`src/rtl/if_fetch_stage_pkg.sv`:
```
// Shared definitions for the instruction-fetch stage: datapath width, NOP encoding, FSM states.
package if_fetch_stage_pkg;

  localparam int XLEN = 32;

  localparam logic [XLEN-1:0] IF_NOP_INST = 32'h0000_0013;

  typedef enum logic [2:0] {
    ST_IDLE = 3'd0,
    ST_REQ  = 3'd1,
    ST_WAIT = 3'd2,
    ST_FULL = 3'd3,
    ST_TRAP = 3'd4
  } fetch_state_e;

endpackage

```
`src/rtl/if_fetch_stage_if.sv`:
```
// Bundle of the fetch stage's instruction-memory, redirect and decode-side signals.
interface if_fetch_stage_if;
  import if_fetch_stage_pkg::*;

  logic            imem_req;
  logic [XLEN-1:0] imem_addr;
  logic            imem_gnt;
  logic            imem_rvalid;
  logic [XLEN-1:0] imem_rdata;

  logic            redirect_valid;
  logic [XLEN-1:0] redirect_target;

  logic            id_ready;
  logic            id_valid;
  logic [XLEN-1:0] id_inst;
  logic [XLEN-1:0] id_pc;
  logic [XLEN-1:0] id_pc4;
  logic            fetch_misalign;

  modport master (
    output imem_req, imem_addr, id_valid, id_inst, id_pc, id_pc4, fetch_misalign,
    input  imem_gnt, imem_rvalid, imem_rdata, redirect_valid, redirect_target, id_ready
  );

  modport slave (
    input  imem_req, imem_addr, id_valid, id_inst, id_pc, id_pc4, fetch_misalign,
    output imem_gnt, imem_rvalid, imem_rdata, redirect_valid, redirect_target, id_ready
  );

endinterface

```
`src/rtl/if_fetch_stage_pc_reg.sv`:
```
// Program counter with redirect load (priority) and sequential +4 advance, wrapping mod 2^32.
module if_fetch_stage_pc_reg
  import if_fetch_stage_pkg::*;
#(
  parameter logic [XLEN-1:0] RESET_PC = 32'h0000_0000
) (
  input  logic            clk,
  input  logic            rst_n,
  input  logic            load,
  input  logic [XLEN-1:0] load_pc,
  input  logic            advance,
  output logic [XLEN-1:0] pc,
  output logic [XLEN-1:0] pc4
);

  assign pc4 = pc + 32'd4;

  always_ff @(posedge clk or negedge rst_n) begin
    if (!rst_n) begin
      pc <= RESET_PC;
    end else if (load) begin
      pc <= load_pc;
    end else if (advance) begin
      pc <= pc4;
    end
  end

endmodule

```
`src/rtl/if_fetch_stage.sv`:
```
// Instruction-fetch stage: one outstanding imem request, holds fetched word for decode, squashes on redirect.
// Optional misaligned-redirect trap enabled by defining IF_MISALIGN_TRAP_EN.
module if_fetch_stage
  import if_fetch_stage_pkg::*;
#(
  parameter logic [XLEN-1:0] RESET_PC = 32'h0000_0000,
  parameter logic [XLEN-1:0] NOP_INST = IF_NOP_INST
) (
  input  logic              clk,
  input  logic              rst_n,
  if_fetch_stage_if.master  bus
);

  fetch_state_e    state, state_nxt;
  logic            kill, kill_nxt;
  logic            trap_pend, trap_pend_nxt;
  logic            capture;
  logic            drop_id;
  logic [XLEN-1:0] pc, pc4;
  logic [XLEN-1:0] redir_pc;
  logic            redir_misalign;
  logic [XLEN-1:0] id_inst_q, id_pc_q, id_pc4_q;

`ifdef IF_MISALIGN_TRAP_EN
  assign redir_pc       = bus.redirect_target;
  assign redir_misalign = (bus.redirect_target[1:0] != 2'b00);
`else
  logic unused_target_lo;
  assign unused_target_lo = ^bus.redirect_target[1:0];
  assign redir_pc         = {bus.redirect_target[XLEN-1:2], 2'b00};
  assign redir_misalign   = 1'b0;
`endif

  if_fetch_stage_pc_reg #(
    .RESET_PC (RESET_PC)
  ) u_pc_reg (
    .clk     (clk),
    .rst_n   (rst_n),
    .load    (bus.redirect_valid),
    .load_pc (redir_pc),
    .advance (capture),
    .pc      (pc),
    .pc4     (pc4)
  );

  always_ff @(posedge clk or negedge rst_n) begin
    if (!rst_n) begin
      state     <= ST_IDLE;
      kill      <= 1'b0;
      trap_pend <= 1'b0;
    end else begin
      state     <= state_nxt;
      kill      <= kill_nxt;
      trap_pend <= trap_pend_nxt;
    end
  end

  // A redirect outranks every other event; a misaligned target still drains an in-flight response first.
  always_comb begin
    state_nxt     = state;
    kill_nxt      = kill;
    trap_pend_nxt = trap_pend;
    capture       = 1'b0;
    drop_id       = 1'b0;
    if (bus.redirect_valid) begin
      drop_id       = 1'b1;
      trap_pend_nxt = 1'b0;
      case (state)
        ST_REQ: begin
          if (bus.imem_gnt) begin
            state_nxt     = ST_WAIT;
            kill_nxt      = 1'b1;
            trap_pend_nxt = redir_misalign;
          end else begin
            state_nxt = redir_misalign ? ST_TRAP : ST_REQ;
          end
        end
        ST_WAIT: begin
          if (bus.imem_rvalid) begin
            kill_nxt  = 1'b0;
            state_nxt = redir_misalign ? ST_TRAP : ST_REQ;
          end else begin
            kill_nxt      = 1'b1;
            trap_pend_nxt = redir_misalign;
          end
        end
        default: state_nxt = redir_misalign ? ST_TRAP : ST_REQ;
      endcase
    end else begin
      case (state)
        ST_IDLE: state_nxt = ST_REQ;
        ST_REQ: begin
          if (bus.imem_gnt) state_nxt = ST_WAIT;
        end
        ST_WAIT: begin
          if (bus.imem_rvalid) begin
            if (kill) begin
              kill_nxt      = 1'b0;
              trap_pend_nxt = 1'b0;
              state_nxt     = trap_pend ? ST_TRAP : ST_REQ;
            end else begin
              capture   = 1'b1;
              state_nxt = ST_FULL;
            end
          end
        end
        ST_FULL: begin
          if (bus.id_ready) begin
            drop_id   = 1'b1;
            state_nxt = ST_REQ;
          end
        end
        ST_TRAP: state_nxt = ST_TRAP;
        default: state_nxt = ST_IDLE;
      endcase
    end
  end

  always_ff @(posedge clk or negedge rst_n) begin
    if (!rst_n) begin
      id_inst_q <= NOP_INST;
      id_pc_q   <= RESET_PC;
      id_pc4_q  <= RESET_PC + 32'd4;
    end else if (capture) begin
      id_inst_q <= bus.imem_rdata;
      id_pc_q   <= pc;
      id_pc4_q  <= pc4;
    end else if (drop_id) begin
      id_inst_q <= NOP_INST;
    end
  end

  assign bus.imem_req  = (state == ST_REQ);
  assign bus.imem_addr = pc;
  assign bus.id_valid  = (state == ST_FULL);
  assign bus.id_inst   = id_inst_q;
  assign bus.id_pc     = id_pc_q;
  assign bus.id_pc4    = id_pc4_q;

`ifdef IF_MISALIGN_TRAP_EN
  assign bus.fetch_misalign = (state == ST_TRAP);
`else
  assign bus.fetch_misalign = 1'b0;
`endif

`ifndef SYNTHESIS
  // Memory may only answer the single request the stage is waiting on.
  rvalid_only_in_wait: assert property (@(posedge clk) disable iff (!rst_n)
    bus.imem_rvalid |-> (state == ST_WAIT));
`endif

endmodule
```
`src/flat_wrapper.sv`:
```
// flat-port wrapper written by rule: the top's interface ports become plain ports
module if_fetch_stage_flat import if_fetch_stage_pkg::*;
#(
  parameter logic [XLEN-1:0] RESET_PC = 32'h0000_0000,
  parameter logic [XLEN-1:0] NOP_INST = IF_NOP_INST
)
  (clk, rst_n, bus_imem_req, bus_imem_addr, bus_id_valid, bus_id_inst, bus_id_pc, bus_id_pc4, bus_fetch_misalign, bus_imem_gnt, bus_imem_rvalid, bus_imem_rdata, bus_redirect_valid, bus_redirect_target, bus_id_ready);
  if_fetch_stage_if bus_i ();
  input  logic clk;
  input  logic rst_n;
  output wire logic [$bits(bus_i.imem_req)-1:0] bus_imem_req;
  output wire logic [$bits(bus_i.imem_addr)-1:0] bus_imem_addr;
  output wire logic [$bits(bus_i.id_valid)-1:0] bus_id_valid;
  output wire logic [$bits(bus_i.id_inst)-1:0] bus_id_inst;
  output wire logic [$bits(bus_i.id_pc)-1:0] bus_id_pc;
  output wire logic [$bits(bus_i.id_pc4)-1:0] bus_id_pc4;
  output wire logic [$bits(bus_i.fetch_misalign)-1:0] bus_fetch_misalign;
  input wire logic [$bits(bus_i.imem_gnt)-1:0] bus_imem_gnt;
  input wire logic [$bits(bus_i.imem_rvalid)-1:0] bus_imem_rvalid;
  input wire logic [$bits(bus_i.imem_rdata)-1:0] bus_imem_rdata;
  input wire logic [$bits(bus_i.redirect_valid)-1:0] bus_redirect_valid;
  input wire logic [$bits(bus_i.redirect_target)-1:0] bus_redirect_target;
  input wire logic [$bits(bus_i.id_ready)-1:0] bus_id_ready;
  assign bus_imem_req = bus_i.imem_req;
  assign bus_imem_addr = bus_i.imem_addr;
  assign bus_id_valid = bus_i.id_valid;
  assign bus_id_inst = bus_i.id_inst;
  assign bus_id_pc = bus_i.id_pc;
  assign bus_id_pc4 = bus_i.id_pc4;
  assign bus_fetch_misalign = bus_i.fetch_misalign;
  assign bus_i.imem_gnt = bus_imem_gnt;
  assign bus_i.imem_rvalid = bus_imem_rvalid;
  assign bus_i.imem_rdata = bus_imem_rdata;
  assign bus_i.redirect_valid = bus_redirect_valid;
  assign bus_i.redirect_target = bus_redirect_target;
  assign bus_i.id_ready = bus_id_ready;
  if_fetch_stage #(.RESET_PC(RESET_PC), .NOP_INST(NOP_INST)) u_core (.clk(clk), .rst_n(rst_n), .bus(bus_i));
endmodule
```
`config.mk`:
```
export PLATFORM = asap7
export DESIGN_NAME = if_fetch_stage_flat
export DESIGN_NICKNAME = d
export VERILOG_FILES = /design/src/rtl/if_fetch_stage_pkg.sv /design/src/rtl/if_fetch_stage_if.sv /design/src/rtl/if_fetch_stage_pc_reg.sv /design/src/rtl/if_fetch_stage.sv /design/src/flat_wrapper.sv
export SDC_FILE = /design/constraint.sdc
export NUM_CORES = 1
export LEC_CHECK = 0
export ABC_CLOCK_PERIOD_IN_PS = 328
export BUFFER_PORTS_ARGS = -buffer_cell BUFx2_ASAP7_75t_R
export CORE_MARGIN = 0.75
export CORE_UTILIZATION = 30
export CORNER = BC
export CTS_BUF_LIST = BUFx8_ASAP7_75t_R
export CTS_CLUSTER_SIZE = 24
export DETAILED_ROUTE_END_ITERATION = 8
export GPL_ROUTABILITY_DRIVEN = 1
export SLEW_MARGIN = 20
export SYNTH_ARGS = -nofsm -noshare
export SYNTH_HDL_FRONTEND = slang
export SYNTH_HIERARCHICAL = 1
export SYNTH_MINIMUM_KEEP_SIZE = 0
export SYNTH_SLANG_ARGS = --single-unit
```
`constraint.sdc`:
```
# times in ps, capacitances in fF
create_clock -name clk -period 328 [get_ports clk]
set_input_delay 16.4 -clock clk [delete_from_list [all_inputs] [get_ports clk]]
set_output_delay 16.4 -clock clk [all_outputs]
set_load 5 [all_outputs]
```
== After elaboration in Yosys (flattened, before gate mapping) ==
Index checks and enable logic that the tools add are counted.

* Register bits after elaboration: 133
* Latch bits: 0
* Bits in writable memories: 0
* Memory bits (read-only): 0
* Bits of input ports: 70
* Memories kept: 0

* Add/sub/neg operators: 1
* Multiply operators: 0
* Div/mod/pow operators: 0
* $lt $le $gt $ge: 0
* Equality and inequality tests: 8
* Shifts and indexed selects: 0
* Muxes and demuxes: 31
* Bitwise operators: 0
* Reductions and logical operators: 10

{| class="wikitable"
|+ Operators by type and width
! kind !! count
|-
| $mux 32 || 4
|-
| $add 32x3->32 const B || 1
|-
| $mux 3 || 7
|-
| $mux 1 || 16
|-
| $pmux 3 s5 || 1
|-
| $reduce_bool 2->1 || 6
|-
| $eq 3x2->1 const B || 2
|-
| $ne 3x1->1 const B || 2
|-
| $pmux 3 s2 || 1
|-
| $reduce_and 3->1 || 2
|-
| $reduce_and 4->1 || 1
|-
| $eq 3x1->1 const B || 1
|-
| $eq 3x3->1 const B || 1
|-
| $logic_not 3->1 || 1
|-
| $ne 3x3->1 const B || 1
|-
| $mux 2 || 1
|-
| $ne 2x2->1 const B || 1
|-
| $pmux 1 s2 || 1
|}

== Depth between registers and ports, before layout ==
Gate-level depths: netlist of the first run.

* Depth in word-level cells: 6
* Gate-level depth with buffers: 10
* Mapped depth without buffers: 7

== Hierarchy ==
The synthesis of the first run kept the hierarchy.

{| class="wikitable"
|+ By module, submodules not included
! module !! times used !! cells an instance !! area an instance (µm²)
|-
| if_fetch_stage || 1 || 455 || 66.077
|-
| if_fetch_stage_pc_reg || 1 || 284 || 36.450
|}

== Worst setup path after synthesis of the first run ==
No wires, ideal clock.

* Path kind: register -> register
* Start: register u_core.state[0]
* End: register u_core.u_pc_reg.pc[15]
* Library setup time: 14.7 ps
* Arrival time: 246.4 ps
* Required time: 313.3 ps
* Path slack: 66.8 ps
* Stages on the path, launching flop included: 11
* Buffers on the path: 3
* Period minus slack after synthesis: 261.2 ps
* Cells stage by stage: DFFASRHQNx1 -> INVx3 -> OR5x1 -> INVx1 -> BUFx3 -> BUFx4f -> INVx1 -> BUFx2 -> OR4x1 -> AOI221x1 -> AO21x1

* Longest elaborated chain between the ends: 4

{| class="wikitable"
|+ Ends and longest elaborated chain
! what !! line !! source
|-
| from (decl) || if_fetch_stage.sv:14 || <nowiki>fetch_state_e state, state_nxt;</nowiki>
|-
| from (signal assigned) || if_fetch_stage.sv:52 || <nowiki>state <= state_nxt;</nowiki>
|-
| $eq 3x2->1 || if_fetch_stage.sv:90 || <nowiki>case (state)</nowiki>
|-
| $mux 1 || if_fetch_stage.sv:90 ||
|-
| $mux 1 || if_fetch_stage.sv:65 || <nowiki>if (bus.redirect_valid) begin</nowiki>
|-
| named net u_core.capture || if_fetch_stage.sv:17 || <nowiki>logic capture;</nowiki>
|-
| $reduce_bool 2->1 (no source line) || -- ||
|-
| to (signal assigned) || if_fetch_stage_pc_reg.sv:22 || <nowiki>pc <= load_pc;</nowiki>
|-
| to (signal assigned) || if_fetch_stage_pc_reg.sv:24 || <nowiki>pc <= pc4;</nowiki>
|-
| to (decl) || if_fetch_stage_pc_reg.sv:12 || <nowiki>output logic [XLEN-1:0] pc,</nowiki>
|}

The timed path passes the listed nets, and every way through them passes these cells.
A chain may end at the register's enable or synchronous reset.

== Worst setup path after layout of the first run ==
* Start: register u_core.state[2]
* End: register u_core.u_pc_reg.pc[21]

* Longest elaborated chain between the ends: 4

{| class="wikitable"
|+ Ends and longest elaborated chain
! what !! line
|-
| $eq 3x2->1 || if_fetch_stage.sv:90
|-
| $mux 1 || if_fetch_stage.sv:90
|-
| $mux 1 || if_fetch_stage.sv:65
|-
| $reduce_bool 2->1 (no source line) || --
|}

Every way passes these cells.

==> results.json, run 1 <==
{
  "status": "complete, no violations",
  "dieArea_um2": 399,
  "holdBufCountCts": 117,
  "cts.sinks": 132,
  "worstPathRequired_ps": 363,
  "grt_pass1_vias": 7808,
  "place.gp.congestion": 0.545,
  "hpwl_um": 1740,
  "critical_path.slowest_cell": "DFFASRHQNx1",
  "rsz0062_at_grt": "no",
  "die_h_um": 20.0,
  "io_pins": 201,
  "max_freq_mhz": 3340,
  "grt_pass1_wl_um": 3980,
  "clk_latency_ps": 49,
  "grt_max_degree": 75,
  "first_pass_iters": 3,
  "path_common_cell": "NAND2x1",
  "die_x_um": 20.0,
  "core_area_um2": 339,
  "vias": 8070,
  "post-cts-setup-buffer-count": 0,
  "finalCritPeriodShare_pct": 91.3,
  "grt.overflow.total": 0,
  "worstPathMaxFanout": 73,
  "p_int_mw": 1.45,
  "cts-resized-gates": 0,
  "finalNetCount": 1237,
  "ys_types": 42,
  "syn_area_um2": 103,
  "crit_chain": "NAND2x1 > OR5x1 > INVx2 > BUFx6f > NAND2x1 > AO221x1 > OA211x2",
  "htreeDepth": 4,
  "end_kind": "flip-flop",
  "vias_per_cell": 6.13,
  "power.share.sequential_pct": 32.5,
  "drc": 0,
  "finalMaxSlewViolations": 0,
  "final_cell_area_um2": 136,
  "io_buffers": 197,
  "path_class": "reg -> reg",
  "async_reset_ff_share_pct": 100,
  "initial_utilization_pct": 30.2,
  "ys.flop_type": "DFFASRHQNx1",
  "worstHoldPathType": "in -> reg",
  "slew_headroom_pct": 39.8,
  "path_buf_inv": 2,
  "rows": 68,
  "combPwrFrac_pct": 45.1,
  "p_sw_uw": 915,
  "hold_viol_final": 0,
  "yosysWarnings": 34,
  "final_layout_size_suffix_gt1_share_pct": 47.1,
  "arrival_ps": 334,
  "p_leak_nw": 70.1,
  "syn_inst": 739,
  "power_density_mw_per_mm2": 17400,
  "final_core_util_pct": 40.1,
  "synth-seq-cells": 132,
  "worst_hold_startpoint": "bus_redirect_target[9]",
  "placed_area_um2": 123,
  "diodes": 0,
  "finalWirelength_um": 2530,
  "synth_area_per_cell_um2": 0.139,
  "drv_cap": 0,
  "worst_slew_pin_slew_ps": 193,
  "grt.total_usage_pct": 7.74,
  "cts_buffer_depth": 2,
  "path_delay_family": "simple AND/OR/NAND/NOR gates",
  "routedWlPerCell_um": 1.92,
  "vdd.ir_drop.worst_mv": 3.94,
  "p_sw_share_pct": 38.7,
  "start_kind": "flip-flop",
  "worstReg2RegStart": "u_core/state[2]$_DFFE_PN0P_",
  "crit_path_start": "u_core/state[2]$_DFFE_PN0P_",
  "ant_nets": 0,
  "drtIter0Drc": 201,
  "cts_tree": "built",
  "cts-root-buf": "BUFx8",
  "cts_made_buffers": 17,
  "clk_pin_slew_ps": 13,
  "pwr-share-clk_pct": 22.4,
  "ys_seq_area_share_pct": 48.8,
  "finalSetupViolations": 0,
  "flow.area_growth_from_synthesis_pct": 32.7,
  "cpPeakStageDelay_ps": 66,
  "fin_crit_ps": 300,
  "setup_tns_ps": 0,
  "fin_skew_ps": 4.35
}
==> layer usage <==
metal	global-route usage (%)	routed length (um)
M5	2.13	75
M2	17.6	1010
M7	0	0
M4	2.96	232
M6	0	0
M3	15.2	1210
==> worst register-to-register path: cells and delay by family (launching register included) <==
| family | cells | stage delay (ps) |
|---|---|---|
| buf+inv | 2 | 28 |
| flops | 1 | 66 |
| simple gates | 3 | 149 |
| compound gates | 2 | 44 |
==> flip-flops by register name, summed over array words and instances (netlist names) <==
signal	cells
u_core/bus.id_inst	32
u_core/bus.id_pc	32
u_core/bus.id_pc4	32
u_core/kill	1
u_core/state	3
u_core/u_pc_reg/pc	32
==> synth_stat cells (5+ instances only) <==
cell / instances / area (um^2)
OR5x1: 6 / 0.700
OR2x2: 13 / 1.14
OR3x4: 5 / 0.656
BUFx2: 30 / 2.19
AO21x1: 89 / 7.79
OR4x1: 11 / 1.12
AND2x2: 119 / 10.4
XNOR2x2: 26 / 4.17
AO21x2: 5 / 0.510
NOR2x1: 8 / 0.700
NAND2x1: 11 / 0.962
INVx1: 141 / 6.17
OA21x2: 14 / 1.43
OA211x2: 5 / 0.583
OR3x1: 26 / 2.27
AO32x1: 32 / 3.73
BUFx3: 7 / 0.612
BUFx6f: 9 / 1.31
AND3x1: 8 / 0.700
OAI21x1: 5 / 0.583
DFFASRHQNx1: 132 / 50.0
==> layout make-up <==
cell class,instances,area (um^2)
multi-input combinational,413,41.6
timing repair buffer,325,24.0
tap,136,3.97
clock inverter,14,1.08
fill,1727,203
inverter,143,6.33
tie,135,5.90
clock buffer,18,3.15
sequential,132,50.0
==> power by group through the flow <==
stage               Sequential (mW)  Combinational, mW  Clock [mW]
floorplan                     0.768              0.800           0
global placement              0.779               1.04           0
detailed placement            0.779               1.04           0
CTS                           0.768               1.07       0.535
global route                  0.775               1.11       0.557
finish                        0.768               1.07       0.529
==> cell families (layout without fill, tap and decap cells) <==
logic type / count (synthesis) / in the layout / share of synthesized area, %
simple gates: 221 / 221 / 19.9
buf+inv: 191 / 500 / 10.5
compound gates: 164 / 164 / 16.4
flops: 132 / 132 / 48.8
xor+xnor: 28 / 28 / 4.39
other cells: 3 / 135 / 0.128
==> worst paths after layout <==
kind                                                      end  cells past startpoint  slack [ps]
max                        u_core/u_pc_reg/pc[21]$_DFFE_PN0P_                      7          28
min                         u_core/u_pc_reg/pc[9]$_DFFE_PN0P_                      4           3
max reg2reg                u_core/u_pc_reg/pc[21]$_DFFE_PN0P_                      7          28
min reg2reg                   u_core/bus.id_pc[1]$_DFFE_PN0P_                      2          53
max in group asynchronous    u_core/bus.id_pc4[2]$_DFFE_PN1P_                      5         258
min in group asynchronous   u_core/bus.id_inst[1]$_DFFE_PN1P_                      5          16
==> cells in the final DEF (no fill, tap or decap), drive strengths merged <==
master / count
BUF: 343
INV: 157
DFFASRHQN: 132
TIEHI: 132
AND2: 119
AO21: 94
AO32: 32
OR3: 32
XNOR2: 27
OR4: 15
OA21: 14
OR2: 14
NAND2: 11
AND3: 8
NOR2: 8
OR5: 6
OAI21: 5
OA211: 5
AO221: 5
AND4: 3
TIELO: 3
NOR3: 3
AND5: 2
AO22: 2
AOI21: 2
OA22: 2
AOI211: 1
XOR2: 1
AO31: 1
AOI221: 1
==> stage by stage <==
step	power (mW)	setup slack (ps)	std cells	hold slack [ps]
6_report	2.36	28.4	1316	3.46
5_1_grt	2.45	35.9	1316	0.783
4_1_cts	2.38	47.5	1315	0.0739
3_5_place_dp	1.82	49.5	1166	27.2
3_3_place_gp	1.82	51.4	1166	28.2
2_1_floorplan	1.57	66.8	871	-9.39
Power figures use the tool's default switching activity.
==> run 2: changes to the inputs <==
Settings changed: BUFFER_PORTS_ARGS -buffer_cell BUFx2_ASAP7_75t_R to -buffer_cell BUFx4_ASAP7_75t_R.
==> results.json, run 2 (synthesized netlist as in run 1, its figures left out) <==
{
  "first_pass_iters": 4,
  "ant_nets": 0,
  "p_int_mw": 1.59,
  "end_kind": "flip-flop",
  "max_freq_mhz": 3750,
  "use_m3_pct": 14.8,
  "p_sw_uw": 897,
  "clk_pin_slew_ps": 13,
  "cts_made_buffers": 17,
  "start_kind": "flip-flop",
  "die_h_um": 20.0,
  "diodes": 0,
  "grt_busiest_layer": "M2",
  "clk_latency_ps": 49,
  "p_sw_share_pct": 36.1,
  "pwr-share-clk_pct": 21.8,
  "final_cell_mix": "BUFx4, INVx1, DFFASRHQNx1, TIEHIx1, AND2x2",
  "mostFrequentLayoutCell": "BUFx4",
  "slew_headroom_pct": 47.8,
  "fin_crit_ps": 267,
  "drtIter0Drc": 202,
  "drv_cap": 0,
  "path_class": "reg -> reg",
  "io_buffers": 197,
  "power.share.sequential_pct": 30.9,
  "grt_max_degree": 73,
  "vias_per_cell": 6.28,
  "grt_pass1_vias": 7748,
  "grt_pass1_wl_um": 4030,
  "io_pins": 201,
  "worstPathRequired_ps": 362,
  "cts-root-buf": "BUFx8",
  "dp_slack_ps": 67.1,
  "hold_viol_final": 0,
  "setup_slack_ps": 61.4,
  "status": "complete, no violations",
  "finalNetCount": 1224,
  "place.gp.congestion": 0.551,
  "rows": 68,
  "p_leak_nw": 76.4,
  "grtUsagem2_pct": 18.6,
  "placedCellCount": 1165,
  "grt_use_m4_pct": 2.91,
  "vias": 8172,
  "vdd.ir_drop.worst_mv": 3.75,
  "total_power_mw": 2.48,
  "setup_tns_ps": 0,
  "finalSetupViolations": 0,
  "rsz0062_at_grt": "no",
  "final_layout_size_suffix_gt1_share_pct": 46.6,
  "fin_skew_ps": 3.80,
  "cts_buffer_depth": 2,
  "grt.overflow.total": 0,
  "finalCritPeriodShare_pct": 81.3,
  "cts-resized-gates": 0,
  "final_cell_area_um2": 141,
  "flow.area_growth_from_synthesis_pct": 37.5,
  "combPwrFrac_pct": 47.2,
  "power_density_mw_per_mm2": 17600,
  "worstPathMaxFanout": 69,
  "worstHoldPathType": "in -> reg",
  "final_core_util_pct": 41.6,
  "cts.sinks": 132,
  "arrival_ps": 300,
  "dieArea_um2": 399,
  "cts_tree": "built",
  "htreeDepth": 4,
  "placed_area_um2": 129,
  "fin_cells": 1301,
  "grt.total_usage_pct": 7.82,
  "finalMaxSlewViolations": 0,
  "hpwl_um": 1740,
  "finalWirelength_um": 2550,
  "routedWlPerCell_um": 1.96,
  "drc": 0,
  "die_x_um": 20.0,
  "core_area_um2": 339,
  "worst_slew_pin_slew_ps": 167,
  "initial_utilization_pct": 30.2,
  "whs_ps": 4.04,
  "nFillCells": 1697
}
[run 2: changes by cell type in the layout (fill, tap and decap cells not counted), sizes merged]
| cell | delta |
|---|---|
| INV | -5 |
| BUF | -10 |
[run 2: critical path, stage by stage (launching register included)]
cell and delay, ps:
DFFASRHQNx1 67, NAND2x1 12, OR5x1 39, INVx2 10
BUFx6f 32, AND4x1 36, XNOR2x2 23, AO21x1 13
[run 2: layout make-up]
type                    count  area [um^2]  area share, %
inverters                 143         6.33           4.49
multi-input cells         413         41.6           29.5
clock buffers              21         3.67           2.61
well taps                 136         3.97           2.81
clock inverters             9        0.656          0.466
tie cells                 135         5.90           4.19
repair buffers            312         28.7           20.4
flip-flops and latches    132         50.0           35.5
[run 2: power by group through the flow]
stage | registers (mW) | clock network [mW] | logic, mW
floorplan | 0.768 | 0 | 0.800
global placement | 0.778 | 0 | 1.15
detailed placement | 0.780 | 0 | 1.15
CTS | 0.769 | 0.553 | 1.18
global route | 0.776 | 0.575 | 1.22
finish | 0.768 | 0.543 | 1.17
[run 2: per-layer routing]
metal	routed length, um	vias to the layer above
M6	0	0
M3	1210	424
M5	72	0
M2	1080	4573
M1	-	3079
M4	190	96
M7	0	-
[run 2: final timing paths]
check / end / depth (start not counted) / slack [ps] / start
max: u_core/u_pc_reg/pc[18]$_DFFE_PN0P_ / 7 / 61 / u_core/state[2]$_DFFE_PN0P_
min: u_core/bus.id_inst[1]$_DFFE_PN1P_ / 2 / 4 / bus_redirect_valid
max reg2reg: u_core/u_pc_reg/pc[18]$_DFFE_PN0P_ / 7 / 61 / u_core/state[2]$_DFFE_PN0P_
min reg2reg: u_core/bus.id_pc[1]$_DFFE_PN0P_ / 2 / 50 / u_core/u_pc_reg/pc[1]$_DFFE_PN0P_
max in group asynchronous: u_core/bus.id_pc4[20]$_DFFE_PN0P_ / 4 / 210 / rst_n
min in group asynchronous: u_core/bus.id_pc4[6]$_DFFE_PN0P_ / 3 / 5 / rst_n
[run 2: repair_timing]
item                      CTS  global route
setup buffers               0             0
hold endpoints to repair  106            11
hold buffers              104             2
